File: src/rtl/ram_dp_clr.sv
// Single-clock memory with one byte-enabled write port and one registered, write-first read port.
// A clear engine zeroes every word after reset and on request. Optional per-byte parity: `define PARITY_EN.
module ram_dp_clr #(
    parameter  int DATA_W = 32,
    parameter  int ADDR_W = 5,
    localparam int BE_W   = DATA_W / 8
) (
    input  logic              clk,
    input  logic              rst_n,
    input  logic              ena_i,
    input  logic              wr_en_i,
    input  logic [ADDR_W-1:0] wr_addr_i,
    input  logic [DATA_W-1:0] wr_data_i,
    input  logic [BE_W-1:0]   wr_be_i,
    input  logic              rd_en_i,
    input  logic [ADDR_W-1:0] rd_addr_i,
    output logic [DATA_W-1:0] rd_data_o,
    output logic              rd_valid_o,
    input  logic              clr_req_i,
    output logic              busy_o,
    output logic              parity_err_o
);

    localparam int DEPTH = 2 ** ADDR_W;

    typedef enum logic {
        CLEAR = 1'b0,
        IDLE  = 1'b1
    } state_t;

    state_t              state_q, state_d;
    logic [ADDR_W-1:0]   clr_cnt_q, clr_cnt_d;
    logic [DATA_W-1:0]   rd_data_q, rd_data_d;
    logic                rd_valid_q, rd_valid_d;

    logic [DATA_W-1:0]   mem [DEPTH];

    logic                busy;
    logic                wr_fire;
    logic                rd_fire;
    logic                fwd;
    logic [DATA_W-1:0]   rd_word;

    assign busy    = (state_q == CLEAR);
    assign wr_fire = ena_i & wr_en_i & ~busy;
    assign rd_fire = ena_i & rd_en_i & ~busy;
    assign fwd     = wr_fire & (wr_addr_i == rd_addr_i);

    always_comb begin
        state_d   = state_q;
        clr_cnt_d = clr_cnt_q;
        case (state_q)
            CLEAR: begin
                clr_cnt_d = clr_cnt_q + 1'b1;
                if (clr_cnt_q == ADDR_W'(DEPTH - 1)) begin
                    state_d = IDLE;
                end
            end
            IDLE: begin
                if (clr_req_i) begin
                    state_d   = CLEAR;
                    clr_cnt_d = '0;
                end
            end
            default: state_d = CLEAR;
        endcase
    end

    // Write-first: bytes being written this cycle at the read address bypass the array.
    always_comb begin
        rd_word = mem[rd_addr_i];
        for (int i = 0; i < BE_W; i++) begin
            if (fwd && wr_be_i[i]) begin
                rd_word[8*i +: 8] = wr_data_i[8*i +: 8];
            end
        end
        rd_data_d  = rd_fire ? rd_word : rd_data_q;
        rd_valid_d = rd_fire;
    end

    always_ff @(posedge clk) begin
        if (busy) begin
            mem[clr_cnt_q] <= '0;
        end else if (wr_fire) begin
            for (int i = 0; i < BE_W; i++) begin
                if (wr_be_i[i]) begin
                    mem[wr_addr_i][8*i +: 8] <= wr_data_i[8*i +: 8];
                end
            end
        end
    end

    always_ff @(posedge clk or negedge rst_n) begin
        if (!rst_n) begin
            state_q    <= CLEAR;
            clr_cnt_q  <= '0;
            rd_data_q  <= '0;
            rd_valid_q <= 1'b0;
        end else begin
            state_q    <= state_d;
            clr_cnt_q  <= clr_cnt_d;
            rd_data_q  <= rd_data_d;
            rd_valid_q <= rd_valid_d;
        end
    end

`ifdef PARITY_EN
    logic [BE_W-1:0] par_mem [DEPTH];
    logic [BE_W-1:0] wr_par;
    logic [BE_W-1:0] rd_par;
    logic [BE_W-1:0] rd_word_par;
    logic            parity_err_q, parity_err_d;

    // Even parity: the stored bit makes each byte plus its parity bit have an even count of ones.
    always_comb begin
        wr_par      = '0;
        rd_word_par = '0;
        rd_par      = par_mem[rd_addr_i];
        for (int i = 0; i < BE_W; i++) begin
            wr_par[i]      = ^wr_data_i[8*i +: 8];
            rd_word_par[i] = ^rd_word[8*i +: 8];
            if (fwd && wr_be_i[i]) begin
                rd_par[i] = wr_par[i];
            end
        end
        parity_err_d = rd_fire & (|(rd_par ^ rd_word_par));
    end

    always_ff @(posedge clk) begin
        if (busy) begin
            par_mem[clr_cnt_q] <= '0;
        end else if (wr_fire) begin
            for (int i = 0; i < BE_W; i++) begin
                if (wr_be_i[i]) begin
                    par_mem[wr_addr_i][i] <= wr_par[i];
                end
            end
        end
    end

    always_ff @(posedge clk or negedge rst_n) begin
        if (!rst_n) begin
            parity_err_q <= 1'b0;
        end else begin
            parity_err_q <= parity_err_d;
        end
    end

    assign parity_err_o = parity_err_q;
`else
    assign parity_err_o = 1'b0;
`endif

    assign rd_data_o  = rd_data_q;
    assign rd_valid_o = rd_valid_q;
    assign busy_o     = busy;

endmodule

File: config.mk
export PLATFORM = asap7
export DESIGN_NAME = ram_dp_clr
export DESIGN_NICKNAME = d
export VERILOG_FILES = /design/src/rtl/ram_dp_clr.sv
export SDC_FILE = /design/constraint.sdc
export NUM_CORES = 1
export LEC_CHECK = 0
export BUFFER_PORTS_ARGS = -buffer_cell BUFx2_ASAP7_75t_R
export CORE_ASPECT_RATIO = 0.6
export CORE_MARGIN = 1
export CORE_UTILIZATION = 30
export CORNER = WC
export CTS_BUF_LIST = BUFx8_ASAP7_75t_R BUFx16f_ASAP7_75t_R
export CTS_CLUSTER_DIAMETER = 30
export DETAILED_ROUTE_END_ITERATION = 8
export PLACE_DENSITY = 0.46
export SLEW_MARGIN = 10
export SYNTH_ARGS = -nofsm -noshare
export SYNTH_HDL_FRONTEND = slang
export SYNTH_SLANG_ARGS = --single-unit
File: constraint.sdc
# times in ps, capacitances in fF
create_clock -name clk -period 750 [get_ports clk]
set_clock_uncertainty 15 [all_clocks]
set_input_delay 0 -clock clk [delete_from_list [all_inputs] [get_ports clk]]
set_output_delay 0 -clock clk [all_outputs]
set_load 3 [all_outputs]
File: asap7_excerpts/config.mk
# Some lines of asap7/config.mk
# A value set with ?= is a default, which the design's own settings replace.
export DONT_USE_CELLS          = *x1p*_ASAP7* *xp*_ASAP7*
export DONT_USE_CELLS          += SDF* ICG*
export MIN_ROUTING_LAYER       ?= M2
export MIN_CLK_ROUTING_LAYER   ?= M4
export MAX_ROUTING_LAYER       ?= M7
File: asap7_excerpts/tech.lef
# Some lines of asap7/lef/asap7_tech_1x_201209.lef
LAYER M1
  TYPE ROUTING ;
  DIRECTION VERTICAL ;
  PITCH 0.036 ;
  WIDTH 0.018 ;
END M1
LAYER M2
  TYPE ROUTING ;
  DIRECTION HORIZONTAL ;
  WIDTH 0.018 ;
  PITCH 0.045 0.036 ;
END M2
LAYER M3
  TYPE ROUTING ;
  DIRECTION VERTICAL ;
  PITCH 0.036 ;
  WIDTH 0.018 ;
END M3
LAYER M4
  TYPE ROUTING ;
  DIRECTION HORIZONTAL ;
  PITCH 0.048 ;
  WIDTH 0.024 ;
END M4
LAYER M5
  TYPE ROUTING ;
  DIRECTION VERTICAL ;
  PITCH 0.048 ;
  WIDTH 0.024 ;
END M5
LAYER M6
  TYPE ROUTING ;
  DIRECTION HORIZONTAL ;
  PITCH 0.064 ;
  WIDTH 0.032 ;
END M6
LAYER M7
  TYPE ROUTING ;
  DIRECTION VERTICAL ;
  PITCH 0.064 ;
  WIDTH 0.032 ;
  TYPE ROUTING ;
  DIRECTION VERTICAL ;
END M7
# Some lines of asap7/lef/asap7sc7p5t_28_R_1x_220121a.lef
SITE asap7sc7p5t
  CLASS CORE ;
  SIZE 0.054 BY 0.270 ;
END asap7sc7p5t
File: asap7_excerpts/setRC.tcl
# Some lines of asap7/setRC.tcl
# Resistance in kohm and capacitance in fF, per um of wire. Final timing uses extracted values instead.
set_layer_rc -layer M2 -resistance 4.62311E-02 -capacitance 1.84542E-01
set_layer_rc -layer M3 -resistance 3.63251E-02 -capacitance 1.53955E-01
set_layer_rc -layer M4 -resistance 2.03083E-02 -capacitance 1.89434E-01
set_layer_rc -layer M5 -resistance 1.93005E-02 -capacitance 1.71593E-01
set_layer_rc -layer M6 -resistance 1.18619E-02 -capacitance 1.76146E-01
set_layer_rc -layer M7 -resistance 1.25311E-02 -capacitance 1.47030E-01
set_wire_rc -signal -resistance 3.23151E-02 -capacitance 1.73323E-01
set_wire_rc -clock -resistance 5.13971E-02 -capacitance 1.44549E-01
File: asap7_excerpts/cells.lib
/* Parts of the Liberty data used for synthesis and timing (excerpt, values as in the source). It
   holds, for a selection of cell families, the type with the most total area after synthesis (run
   1). Some cells of the worst setup path after synthesis (run 1) are included. Some of that path's
   arcs have their delay table, with only the index points near the path's slews and loads. Where
   several tables fit an arc's edges, the slowest sets its delay; tables that set no delay on this
   path are left out. All files have the units and conditions of the first. Everything else is left
   out. */
/* asap7/lib/NLDM/asap7sc7p5t_INVBUF_RVT_SS_nldm_220122.lib.gz */
library (asap7sc7p5t_INVBUF_RVT_SS_nldm_211120) {
  delay_model : table_lookup;
  capacitive_load_unit (1,ff);
  leakage_power_unit : "1pW";
  time_unit : "1ps";
  voltage_unit : "1V";
  nom_temperature : 100;
  nom_voltage : 0.63;
  operating_conditions (PVT_0P63V_100C) {
    process : 1;
    temperature : 100;
    voltage : 0.63;
  }
  lu_table_template (delay_template_7x7_x1) {
    variable_1 : input_net_transition;
    variable_2 : total_output_net_capacitance;
  }
  cell (BUFx4f_ASAP7_75t_R) {
    area : 0.11664;
    pin (Y) {
      direction : output;
      function : "A";
      timing () {
        related_pin : "A";
        timing_sense : positive_unate;
        timing_type : combinational;
        cell_rise (delay_template_7x7_x1) {
          index_1 ("10, 20, 40, 80");
          index_2 ("5.76, 11.52");
          values ( \
            "30.2299, 39.8975", \
            "34.0013, 43.5841", \
            "40.6857, 50.2583", \
            "50.3963, 60.1132" \
          );
        }
      }
    }
    pin (A) {
      direction : input;
      capacitance : 0.948612;
      rise_capacitance : 0.948612;
      fall_capacitance : 0.947817;
    }
  }
}
/* asap7/lib/NLDM/asap7sc7p5t_OA_RVT_SS_nldm_211120.lib.gz */
library (asap7sc7p5t_OA_RVT_SS_nldm_211120) {
  lu_table_template (delay_template_7x7_x1) {
    variable_1 : input_net_transition;
    variable_2 : total_output_net_capacitance;
  }
  cell (OA21x2_ASAP7_75t_R) {
    area : 0.10206;
    leakage_power () {
      value : 2495.68;
    }
    pin (Y) {
      direction : output;
      function : "(A1 * B) + (A2 * B)";
      timing () {
        related_pin : "B";
        timing_sense : positive_unate;
        timing_type : combinational;
        when : "(A1 * !A2)";
        cell_rise (delay_template_7x7_x1) {
          index_1 ("20, 40");
          index_2 ("1.44, 2.88");
          values ( \
            "35.238, 41.0318", \
            "40.1875, 45.9779" \
          );
        }
      }
    }
    pin (A1) {
      direction : input;
      capacitance : 0.513005;
      rise_capacitance : 0.508331;
      fall_capacitance : 0.513005;
    }
    pin (A2) {
      direction : input;
      capacitance : 0.542924;
      rise_capacitance : 0.542924;
      fall_capacitance : 0.542145;
    }
    pin (B) {
      direction : input;
      capacitance : 0.531608;
      rise_capacitance : 0.531608;
      fall_capacitance : 0.525547;
    }
  }
}
/* asap7/lib/NLDM/asap7sc7p5t_SEQ_RVT_SS_nldm_220123.lib */
library (asap7sc7p5t_SEQ_RVT_SS_nldm_220123) {
  lu_table_template (delay_template_7x7) {
    variable_1 : input_net_transition;
    variable_2 : total_output_net_capacitance;
  }
  cell (DFFASRHQNx1_ASAP7_75t_R) {
    area : 0.37908;
    pin (QN) {
      direction : output;
      function : "IQN";
      timing () {
        related_pin : "CLK";
        timing_sense : non_unate;
        timing_type : rising_edge;
        cell_fall (delay_template_7x7) {
          index_1 ("5, 10, 20");
          index_2 ("2.88, 5.76, 11.52");
          values ( \
            "103.894, 124.444, 157.11", \
            "105.75, 126.286, 158.988", \
            "109.433, 129.978, 162.66" \
          );
        }
      }
    }
    pin (CLK) {
      direction : input;
      capacitance : 0.433982;
      rise_capacitance : 0.433982;
      fall_capacitance : 0.433396;
    }
    pin (D) {
      direction : input;
      capacitance : 0.527811;
      rise_capacitance : 0.527811;
      fall_capacitance : 0.521693;
    }
    pin (RESETN) {
      direction : input;
      capacitance : 0.704025;
      rise_capacitance : 0.704025;
      fall_capacitance : 0.701066;
    }
    pin (SETN) {
      direction : input;
      capacitance : 1.02641;
      rise_capacitance : 1.02641;
      fall_capacitance : 1.0259;
    }
    ff (IQN,IQNN) {
      clear : "!SETN";
      clocked_on : "CLK";
      next_state : "!D";
      preset : "!RESETN";
    }
  }
  cell (DFFHQNx1_ASAP7_75t_R) {
    area : 0.2916;
    leakage_power () {
      value : 3148.24;
    }
    pin (QN) {
      direction : output;
      function : "IQN";
    }
    pin (CLK) {
      direction : input;
      capacitance : 0.446638;
      rise_capacitance : 0.446567;
      fall_capacitance : 0.446638;
    }
    pin (D) {
      direction : input;
      capacitance : 0.524726;
      rise_capacitance : 0.524726;
      fall_capacitance : 0.518657;
    }
    ff (IQN,IQNN) {
      clocked_on : "CLK";
      next_state : "!D";
    }
  }
}
/* asap7/lib/NLDM/asap7sc7p5t_SIMPLE_RVT_SS_nldm_211120.lib.gz */
library (asap7sc7p5t_SIMPLE_RVT_SS_nldm_211120) {
  lu_table_template (delay_template_7x7_x1) {
    variable_1 : input_net_transition;
    variable_2 : total_output_net_capacitance;
  }
  cell (AND3x1_ASAP7_75t_R) {
    area : 0.08748;
    pin (Y) {
      direction : output;
      function : "(A * B * C)";
      timing () {
        related_pin : "A";
        timing_sense : positive_unate;
        timing_type : combinational;
        cell_rise (delay_template_7x7_x1) {
          index_1 ("20, 40, 80");
          index_2 ("2.88, 5.76, 11.52");
          values ( \
            "52.4902, 71.4648, 108.483", \
            "58.3239, 77.2968, 114.34", \
            "67.7861, 86.8712, 123.962" \
          );
        }
      }
    }
    pin (A) {
      direction : input;
      capacitance : 0.548668;
      rise_capacitance : 0.547046;
      fall_capacitance : 0.548668;
    }
    pin (B) {
      direction : input;
      capacitance : 0.511133;
      rise_capacitance : 0.511133;
      fall_capacitance : 0.501984;
    }
    pin (C) {
      direction : input;
      capacitance : 0.510343;
      rise_capacitance : 0.510343;
      fall_capacitance : 0.499426;
    }
  }
  cell (NAND2x1_ASAP7_75t_R) {
    area : 0.08748;
    leakage_power () {
      value : 1019.9;
    }
    pin (Y) {
      direction : output;
      function : "(!A) + (!B)";
      timing () {
        related_pin : "B";
        timing_sense : negative_unate;
        timing_type : combinational;
        cell_rise (delay_template_7x7_x1) {
          index_1 ("20, 40, 80");
          index_2 ("0.72, 1.44");
          values ( \
            "17.548, 22.3197", \
            "23.1055, 29.3877", \
            "30.7731, 39.3122" \
          );
        }
      }
    }
    pin (A) {
      direction : input;
      capacitance : 0.924899;
      rise_capacitance : 0.924899;
      fall_capacitance : 0.89242;
    }
    pin (B) {
      direction : input;
      capacitance : 0.924444;
      rise_capacitance : 0.924352;
      fall_capacitance : 0.924444;
    }
  }
}
# The excerpt's cells in the synthesized netlist (run 1)
[synth_cells_by_type]
columns = ["cell", "count", "total_area_um2"]
rows = [
  ["DFFHQNx1", 1024, 298.598],
  ["NAND2x1", 1357, 118.710],
  ["OA21x2", 598, 61.032],
  ["AND3x1", 254, 22.220],
  ["DFFASRHQNx1", 39, 14.784],
  ["BUFx4f", 4, 0.467],
  ["other types (34)", 2467, 216.761],
  ["all cells", 5743, 732.572],
]

# Worst setup path after synthesis (run 1), arc by arc
# OpenSTA, ideal clock, no wires.
[synth_launch]
path_kind = "register to register"
launch_clock_arrival_ps = 0.0
[synth_path_arcs]
columns = ["cell", "arc", "edge_in_out", "input_slew_ps", "fanout", "output_load_fF", "cell_delay_ps"]
rows = [
  ["DFFASRHQNx1", "CLK to QN", "rise to fall", 0.0, 2, 3.59, 107.1],
  ["BUFx3", "A to Y", "fall to fall", 66.7, 8, 6.39, 54.7],
  ["INVx3", "A to Y", "fall to rise", 30.0, 7, 5.58, 25.9],
  ["AND3x1", "A to Y", "rise to rise", 33.4, 6, 3.03, 57.4],
  ["BUFx3", "A to Y", "rise to rise", 51.8, 10, 6.06, 47.9],
  ["AND4x1", "D to Y", "rise to rise", 35.5, 1, 0.53, 47.3],
  ["AO21x1", "B to Y", "rise to rise", 20.7, 1, 0.59, 24.3],
  ["BUFx3", "A to Y", "rise to rise", 15.9, 9, 6.61, 37.9],
  ["BUFx4f", "A to Y", "rise to rise", 37.3, 10, 8.83, 44.9],
  ["NAND2x1", "B to Y", "rise to fall", 37.4, 5, 4.29, 36.0],
  ["BUFx3", "A to Y", "fall to fall", 48.7, 10, 6.16, 49.2],
  ["NAND2x1", "B to Y", "fall to rise", 28.5, 1, 0.53, 18.5],
  ["OA21x2", "B to Y", "rise to rise", 26.2, 1, 0.52, 33.1],
]
[synth_capture]
arrival_ps = 584.1
required_time_ps = 706.7
slack_ps = 122.6

==> impl_metrics.toml, run 1 <==
[run_status]
outcome = "completed"

[routing]
number_of_vias_after_detailed_routing = 52251
remaining_antenna_violation_count_after_routing = 0
drt_first_iter_violations = 1366
routed_wirelength_mm = 21.0
detail_route.drc_violations = 0
dr_vias_cell = 8.45
drt-pass1-iter-count = 4
wl_per_cell_um = 3.39

[worst_setup_path]
worstPathMaxFanout = 23
worst_r2r_path_cells = 9
slowest_stage = "DFFASRHQNx1"
critPathArrivalTime_ps = 825
path_cells = "INVx3, AND3x1, AND4x1, BUFx2, AO21x2, BUFx3, NAND2x1, NAND2x1, OA21x2"
timing.critical_path.max_delay_family = "simple AND/OR/NAND/NOR gates"
critPathMostFrequentCell = "NAND2x1"
worst-path-buf-inv = 3
crit_path_end_kind = "flop"
r2r_start = "state_q$_DFF_PN0_"
timing_worst_setup_path_type = "reg -> reg"
crit_required_ps = 843
crit_path_max_incr_delay_ps = 106
regToRegEndpoint = "mem[20][10]$_DFFE_PP_"
cp-start-kind = "flop"
rrSetupSlack_ps = 17

[timing]
rsz0062_at_grt = "yes"
max_freq_ghz = 1.37
layout_min_cycle_time_ps = 733
hold_viol_final = 0
timing.final.max_slew_violations = 0
worst_pin_slew_ps = 267
timing.final.setup_violations = 0
fin_crit_sh_pct = 97.7
max_slew_margin_pct = 16.7

[yosys]
postSynth.asyncResetShare_pct = 3.67
yosysWarnings = 1
synth_area_um2 = 733
post_synthesis_sequential_element_count = 1063
syn-mean-instance-area_um2 = 0.128
synthCells = 5743
netlist-cell-type-count = 40
proportion_of_synthesized_chip_area_in_sequential_cells_pct = 42.8
synth.area.top_cells = "DFFHQNx1 (41%), NAND2x1 (16%), OA21x2 (8.3%)"
synth_top_area_share_pct = 40.8
yosys.area.top_type = "DFFHQNx1"
ys.flop_type = "DFFHQNx1"

[cells_and_area]
design.final.nets = 5761
layout-area-overhead-vs-synth_pct = 4.26
nFillCells = 11026
ratio_of_cells_with_drive_above_1_in_the_final_layout_pct = 27.4
finish.instance_area_um2 = 764
num_antenna_cells = 0

[clock_network]
tritoncts = "done"
cts_num_sinks = 1063
clk_pin_slew_ps = 27
cts_max_level = 2
maximum_number_of_buffers_from_clock_root_to_sink = 3
clkLatencyLatePin_ps = 136
cts_root_buffer = "BUFx16f"
tritoncts_buffers = 56
post-cts-setup-buffers = 0

[global_routing]
first_global_vias = 42568
global_route_wire_length_before_repair_mm = 29.2
track_usage_pct = 9.11
global_route.overflow_total = 0
grt_max_degree = 67

[die]
die_span_x_um = 65.8
die_area_um2 = 2650
fp-row-count = 141
chipHeight_um = 40.3
num_io_pins = 87
initial_utilization_pct = 30.2
placeableCoreArea_um2 = 2430

[placed_design]
port_buf_inserts = 85
placement.cell_area_um2 = 731
globalplace.congestion = 0.562
hpwlAfterDp_mm = 13.8

[pwr]
post-layout-total-power_w = 0.00541
power.static_leakage_nw = 8880
cellPowerDensity_nw_per_um2 = 7080
ir_worst_vdd_v = 0.00271

[hold_path]
hp-class = "in -> async"

[flow_run]
drv_cap = 0
## layer usage
layer / track usage (%) / wire length [um] / vias to the layer above
M1: - / - / 19106
M2: 27.3 / 10800 / 30112
M3: 14.6 / 8060 / 2823
M4: 2.16 / 1760 / 208
M5: 1.01 / 314 / 2
M6: 0 / 1 / 0
M7: 0 / 0 / -
## synth_stat cells (5+ instances only)
master       instances
NAND2x1           1357
AO33x2              99
OR4x1               12
DFFASRHQNx1         39
OR2x2                6
AND3x1             254
AO221x1              5
AO21x1             506
BUFx3               71
OAI21x1             24
AO32x1              18
OR3x1              141
AO22x1              65
NOR2x1             253
OA22x2              11
OA21x2             598
AOI21x1              7
INVx1              380
AND4x1              10
DFFHQNx1          1024
OA211x2            274
AND2x2              66
BUFx2              437
OR5x1               11
NAND2x2             15
AND2x4              16
AOI22x1             20
## registers in the layout, indices dropped and copies added (netlist names)
signal / cells
mem: 1024
rd_data_o: 32
clr_cnt_q: 5
rd_valid_o: 1
state_q: 1
## how the worst max path moves through the flow
stage / from / to / slack, ps / cells after the start
floorplan: state_q$_DFF_PN0_ / mem[20][13]$_DFFE_PP_ / 123 / 12
global placement: wr_be_i[2] / mem[18][6]$_DFFE_PP_ / 52 / 8
detailed placement: wr_be_i[2] / mem[18][3]$_DFFE_PP_ / 48 / 8
CTS: state_q$_DFF_PN0_ / mem[23][6]$_DFFE_PP_ / 34 / 10
global route: state_q$_DFF_PN0_ / mem[20][14]$_DFFE_PP_ / -0.9 / 9
finish: state_q$_DFF_PN0_ / mem[20][10]$_DFFE_PP_ / 17 / 9
## report_power, final
group | total, W | switching, W | internal (W) | leakage [nW]
Sequential | 0.00256 | 0.000365 | 0.00219 | 3040
Combinational | 0.00186 | 0.000885 | 0.000974 | 5320
Clock | 0.000990 | 0.000481 | 0.000508 | 515
Total | 0.00541 | 0.00173 | 0.00367 | 8880
## layout by cell type (no fill, tap or decap), types with 18 or more instances in the layout
| cell type | Yosys | final |
|---|---|---|
| NAND2x1 | 1357 | 1357 |
| BUFx3 | 71 | 36 |
| OA211x2 | 274 | 274 |
| DFFHQNx1 | 1024 | 1024 |
| AND2x2 | 66 | 66 |
| TIEHIx1 | 1 | 39 |
| OAI21x1 | 24 | 24 |
| OR3x1 | 141 | 141 |
| DFFASRHQNx1 | 39 | 39 |
| AO22x1 | 65 | 65 |
| AO32x1 | 18 | 18 |
| BUFx2 | 437 | 307 |
| AOI22x1 | 20 | 20 |
| OA21x2 | 598 | 598 |
| BUFx16f | 0 | 65 |
| INVx1 | 380 | 389 |
| BUFx6f | 2 | 30 |
| AO33x2 | 99 | 99 |
| NOR2x1 | 253 | 253 |
| AO21x1 | 506 | 502 |
| AND3x1 | 254 | 254 |
## stage by stage
stage | utilization (%) | hold slack, ps | setup WS [ps] | cells | TNS, ps
after floorplan | - | -43.2 | 123 | 5781 | 0
after global placement | 30.1 | 28.4 | 51.8 | 5962 | 0
after detailed placement | 30.1 | 29.3 | 48.0 | 5962 | 0
after CTS | 31.5 | 1.76 | 33.6 | 6180 | 0
after global routing | 31.5 | 13.9 | -0.887 | 6180 | -0.887
final | 31.5 | 15.4 | 17.4 | 6180 | 0
## cell type report
type                       count  area [um2]  share of cell area, %
multi-input combinational   3783         364                   47.6
inverter                     381        16.8                   2.20
clock buffer                  75        22.6                   2.96
tie                           40        1.75                  0.229
timing repair buffer         384        31.2                   4.09
tap                          425        12.4                   1.62
sequential                  1063         313                   41.0
clock inverter                29        1.97                  0.258
## kinds of logic after synthesis
logic type	after synthesis	synth area share, %
XOR/XNOR	2	0.0438
flip-flops	1063	42.8
AO/OA/AOI/OAI	1634	23.6
buffers and inverters	895	7.58
other	2	0.0119
AND/OR/NAND/NOR	2147	26.0
## worst reg2reg max path, stage by stage, from the launching register on
cell and delay [ps]:
DFFASRHQNx1 106, INVx3 54, AND3x1 101, AND4x1 60, BUFx2 28, AO21x2 59, BUFx3 91, NAND2x1 112
NAND2x1 45, OA21x2 39
## timing repair
| item | in CTS | in global routing |
|---|---|---|
| hold buffers | 114 | 0 |
| hold endpoints to repair | 738 | 0 |
| endpoints found under the setup margin | 0 | 1 |
(Power assumes the default switching activity.)
==> run 2: changes to the inputs <==
- CTS_BUF_LIST: BUFx8_ASAP7_75t_R BUFx16f_ASAP7_75t_R -> BUFx4_ASAP7_75t_R BUFx8_ASAP7_75t_R
==> run 2 against run 1 <==
Sequential power is essentially flat. Critical path depth grew 4. Sequential share of layout area shrank 0.99 points. Setup slack gained 17 ps. Clock power grew 17%. Maximum frequency grew 2.3%. Register-to-register slack gained 17 ps. Cell area grew 2.5%.
==> impl_metrics.toml, run 2 (synthesis results as in run 1) <==
[run_status]
outcome = "completed"

[timing]
max_freq_ghz = 1.40
rsz0062_at_grt = "no"
finalSetupTns_ps = 0
worst_pin_slew_ps = 276
timing.final.max_slew_violations = 0
hold_viol_final = 0
fin_crit_sh_pct = 95.4
timing.final.setup_violations = 0
max_slew_margin_pct = 13.8
layout_min_cycle_time_ps = 716

[routing]
wl_per_cell_um = 3.38
dr_vias_cell = 8.40
remaining_antenna_violation_count_after_routing = 0
drt_first_iter_violations = 1380
routed_wirelength_mm = 21.7
drt-pass1-iter-count = 7
detail_route.drc_violations = 0
number_of_vias_after_detailed_routing = 53941

[worst_setup_path]
rrSetupSlack_ps = 34
worst_r2r_path_cells = 13
crit_required_ps = 880
worstPathMaxFanout = 16
crit_path_end_kind = "flop"
critPathArrivalTime_ps = 846
cp-start-kind = "flop"
timing_worst_setup_path_type = "reg -> reg"

[clock_network]
clk_pin_slew_ps = 25
post-cts-setup-buffers = 0
maximum_number_of_buffers_from_clock_root_to_sink = 4
cts_num_sinks = 1063
cts_max_level = 4
clkLatencyLatePin_ps = 176
tritoncts = "done"
tritoncts_buffers = 138
cts_root_buffer = "BUFx8"

[hold_path]
min_delay_path_depth = 8
hp-class = "in -> reg"

[flow_run]
drv_cap = 0

[pwr]
post-layout-total-power_w = 0.00560
power.static_leakage_nw = 9180
ir_worst_vdd_v = 0.00190
cellPowerDensity_nw_per_um2 = 7160

[global_routing]
first_global_vias = 44149
grt_max_degree = 67
global_route.overflow_total = 0
track_usage_pct = 9.45
global_route_wire_length_before_repair_mm = 30.2

[die]
chipHeight_um = 40.3
num_io_pins = 87
fp-row-count = 141
placeableCoreArea_um2 = 2430
die_span_x_um = 65.8
initial_utilization_pct = 30.2
die_area_um2 = 2650

[cells_and_area]
design.final.nets = 5967
post-route-util_pct = 32.3
layout_commonest_cell = "NAND2x1"
largest_register = "mem"
layout-area-overhead-vs-synth_pct = 6.83
finish.instance_area_um2 = 783
ratio_of_cells_with_drive_above_1_in_the_final_layout_pct = 30.5
largest_register_ffs = 1024
num_antenna_cells = 0
final_cell_mix = "NAND2x1 (1357), DFFHQNx1 (1024), OA21x2 (598)"

[placed_design]
hpwlAfterDp_mm = 13.8
placement.cell_area_um2 = 731
port_buf_inserts = 85
globalplace.congestion = 0.562
## run 2: cell count changes in the layout (fill, tap and decap cells not counted)
cell	delta
BUFx16f	-65
BUFx2	+122
BUFx3	+1
BUFx4	+54
BUFx6f	+1
BUFx8	+152
CKINVDCx11	-1
INVx1	-11
INVx2	-9
INVx3	-3
INVx4	+1
## run 2: per-stage QoR
stage | setup WS [ps] | hold WS (ps) | instances
floorplan | 123 | -43.2 | 5781
global placement | 51.8 | 28.4 | 5962
detailed placement | 48.0 | 29.3 | 5962
CTS | 25.0 | 0.291 | 6422
global route | 18.1 | 7.47 | 6422
finish | 34.2 | 15.9 | 6422
## run 2: critical path: stages, from the launching register on
cell	delay (ps)
DFFASRHQNx1	105
INVx3	54
AND3x1	99
BUFx3	79
AND2x2	48
BUFx2	28
INVx1	11
BUFx2	30
OR5x1	63
BUFx2	33
NAND2x1	15
BUFx2	38
OA22x2	30
BUFx2	27
## run 2: final cells by class
cell class	count	area [um2]
flip-flops and latches	1063	313
tie cells	40	1.75
inverters	381	16.8
repair buffers	508	40.4
well taps	425	12.4
clock inverters	6	0.452
fillers	11189	1640
multi-input cells	3783	364
clock buffers	216	33.9
## run 2: power breakdown
group	switching [W]	leakage [nW]	internal (W)
logic	0.000892	5510	0.000982
clock network	0.000491	630	0.000672
registers	0.000365	3040	0.00219
total	0.00175	9180	0.00384
## run 2: worst paths after layout
| check | from | to |
|---|---|---|
| worst max register to register | state_q$_DFF_PN0_ | rd_data_o[9]$_DFFE_PN0P_ |
| max in group asynchronous | rst_n | rd_data_o[3]$_DFFE_PN0P_ |
| min in group asynchronous | rst_n | clr_cnt_q[2]$_DFFE_PN0P_ |
| worst min register to register | rd_data_o[28]$_DFFE_PN0P_ | rd_data_o[28]$_DFFE_PN0P_ |
| worst max-delay path | state_q$_DFF_PN0_ | rd_data_o[9]$_DFFE_PN0P_ |
| worst min-delay path | wr_data_i[29] | mem[4][29]$_DFFE_PP_ |
## run 2: what timing repair did
action / 4_1_cts / 5_1_grt
hold endpoints to repair: 1099 / 0
hold buffers: 238 / 0
endpoints found under the setup margin: 0 / 1
## run 2: layer usage
layer  vias up  GRT usage, %  routed length (um)
M7           -             0                   0
M6           0             0                   0
M5           0          1.17                 343
M4         331          2.71                2020
M3        3066          14.9                8290
M2       30990          27.9               11000
M1       19554             -                   -
==> run 3: changes to the inputs <==
- PLACE_DENSITY: 0.46 -> 0.48
- clock period: 750 -> 594 ps (I/O delays scaled with it)
==> run 3 against run 2 <==
Worst hold slack gained 3.9 ps. Core utilization increased by 0.53 points. Sequential share of layout area down 0.65 points. Power up 27%. Critical path type unchanged. Maximum frequency grew 22%. Cell area up 1.6%. Global-route usage shrank 0.24 points. Sequential cell count unchanged. Count of clock-buffer cells in the layout is 16 lower. Wire length decreased by 2.9%. Non-clock buffer count increased by 98. Cell count up 1.3%.
==> impl_metrics.toml, run 3 (synthesis results as in run 1) <==
[cells_and_area]
largest_register_ffs = 1024
multi_input_comb_area_um2 = 365
layout-area-overhead-vs-synth_pct = 8.58
layout_commonest_cell = "NAND2x1"
ff_latch_area_um2 = 313
nFillCells = 11248
num_antenna_cells = 0
post-route-util_pct = 32.8
ratio_of_cells_with_drive_above_1_in_the_final_layout_pct = 31.9
final_cell_mix = "NAND2x1 (1339), DFFHQNx1 (1024), OA21x2 (598)"
finish.instance_area_um2 = 795
design.final.nets = 6047
largest_register = "mem"

[worst_setup_path]
timing_worst_setup_path_type = "reg -> reg"
critPathArrivalTime_ps = 680
crit_path_max_incr_delay_ps = 110
critPathMostFrequentCell = "BUFx6f"
crit_required_ps = 688
path_cells = "INVx4, BUFx6f, AND4x1, AO21x1, XNOR2x2, OR4x1, BUFx6f, OA21x2, AOI22x1"
crit_path_end_kind = "flop"
worstPathMaxFanout = 15
cp-start-kind = "flop"
timing.critical_path.max_delay_family = "simple AND/OR/NAND/NOR gates"
worst-path-buf-inv = 3
slowest_stage = "DFFASRHQNx1"

[routing]
dr_vias_cell = 8.23
remaining_antenna_violation_count_after_routing = 0
number_of_vias_after_detailed_routing = 53527
drt-pass1-iter-count = 4
detail_route.drc_violations = 0
wl_per_cell_um = 3.24
drt_first_iter_violations = 1216
routed_wirelength_mm = 21.1

[global_routing]
first_global_vias = 44669
global_route.overflow_total = 0
grt_max_degree = 72
global_route_wire_length_before_repair_mm = 29.6
track_usage_pct = 9.21

[timing]
finalSetupTns_ps = 0
worst_pin_slew_ps = 263
worst_hold_slack_ps = 19.7
timing.final.max_slew_violations = 0
fin_crit_sh_pct = 98.6
timing.final.setup_violations = 0
layout_setup_ws_ps = 8.07
rsz0062_at_grt = "no"
max_freq_ghz = 1.71
hold_viol_final = 0
layout_min_cycle_time_ps = 586
max_slew_margin_pct = 17.8

[clock_network]
tritoncts = "done"
tritoncts_buffers = 120
cts_num_sinks = 1063
maximum_number_of_buffers_from_clock_root_to_sink = 3
cts_max_level = 3
clk_pin_slew_ps = 24
cts_root_buffer = "BUFx8"
clkLatencyLatePin_ps = 157

[placed_design]
post-place-ws_ps = -5.47
port_buf_inserts = 85
globalplace.congestion = 0.569
placement.cell_area_um2 = 750
hpwlAfterDp_mm = 14.1

[die]
placeableCoreArea_um2 = 2430
initial_utilization_pct = 30.2
die_span_x_um = 65.8
fp-row-count = 141
chipHeight_um = 40.3
num_io_pins = 87
die_area_um2 = 2650

[run_status]
outcome = "completed"

[hold_path]
hp-class = "in -> reg"

[pwr]
cellPowerDensity_nw_per_um2 = 8910
power.static_leakage_nw = 9600
ir_worst_vdd_v = 0.00215

[flow_run]
drv_cap = 0
==> run 3: cell types whose count changed in the layout (fill, tap and decap cells not counted), sizes merged <==
cell and delta:
BUF +82, INV +3
==> run 3: worst register-to-register path, stage by stage, from the launching register on <==
cell	delay [ps]
DFFASRHQNx1	110
INVx4	33
BUFx6f	33
AND4x1	41
AO21x1	29
XNOR2x2	83
OR4x1	75
BUFx6f	39
OA21x2	65
AOI22x1	20
==> run 3: layout make-up <==
cell class	instances	area share [%]
Tie cell	40	0.220
Timing Repair Buffer	606	6.86
Clock inverter	9	0.0752
Clock buffer	200	3.89
Multi-Input combinational cell	3783	45.9
Tap cell	425	1.56
Sequential cell	1063	39.4
Inverter	381	2.11
==> run 3: power by group <==
| group | switching (W) | internal [W] |
|---|---|---|
| combinational | 0.00116 | 0.00132 |
| clock | 0.000600 | 0.000771 |
| sequential | 0.000462 | 0.00276 |
==> run 3: metrics by stage <==
stage               power [W]  std cells
floorplan             0.00529       5781
global placement      0.00572       6118
detailed placement    0.00572       6118
CTS                   0.00709       6501
global route          0.00732       6507
finish                0.00709       6507
==> run 3: worst paths after layout <==
check | cells past startpoint | slack (ps) | from | to
worst max-delay path | 9 | 8 | state_q$_DFF_PN0_ | rd_data_o[24]$_DFFE_PN0P_
worst min register to register | 1 | 74 | rd_data_o[0]$_DFFE_PN0P_ | rd_data_o[0]$_DFFE_PN0P_
min in group asynchronous | 8 | 21 | rst_n | rd_data_o[26]$_DFFE_PN0P_
max in group asynchronous | 8 | 436 | rst_n | rd_data_o[10]$_DFFE_PN0P_
worst min-delay path | 8 | 20 | wr_data_i[7] | mem[4][7]$_DFFE_PP_
worst max register to register | 9 | 8 | state_q$_DFF_PN0_ | rd_data_o[24]$_DFFE_PN0P_
==> run 3: repair_timing <==
item / CTS / global route
setup buffers: 0 / 5
pin swaps: 0 / 6
hold endpoints to repair: 1102 / 0
hold buffers: 174 / 0
gates cloned: 0 / 1
setup endpoints to repair: 17 / 105
==> run 3: per-layer routing <==
metal / global-route usage (%) / wire length [um] / up-vias / part of all wire (%)
M1: - / - / 19719 / -
M2: 26.7 / 10500 / 30665 / 50
M3: 15.0 / 8250 / 2867 / 39
M4: 2.65 / 2000 / 272 / 9.5
M5: 1.13 / 317 / 4 / 1.5
M6: 0.0733 / 30 / 0 / 0.14
M7: 0 / 0 / - / 0
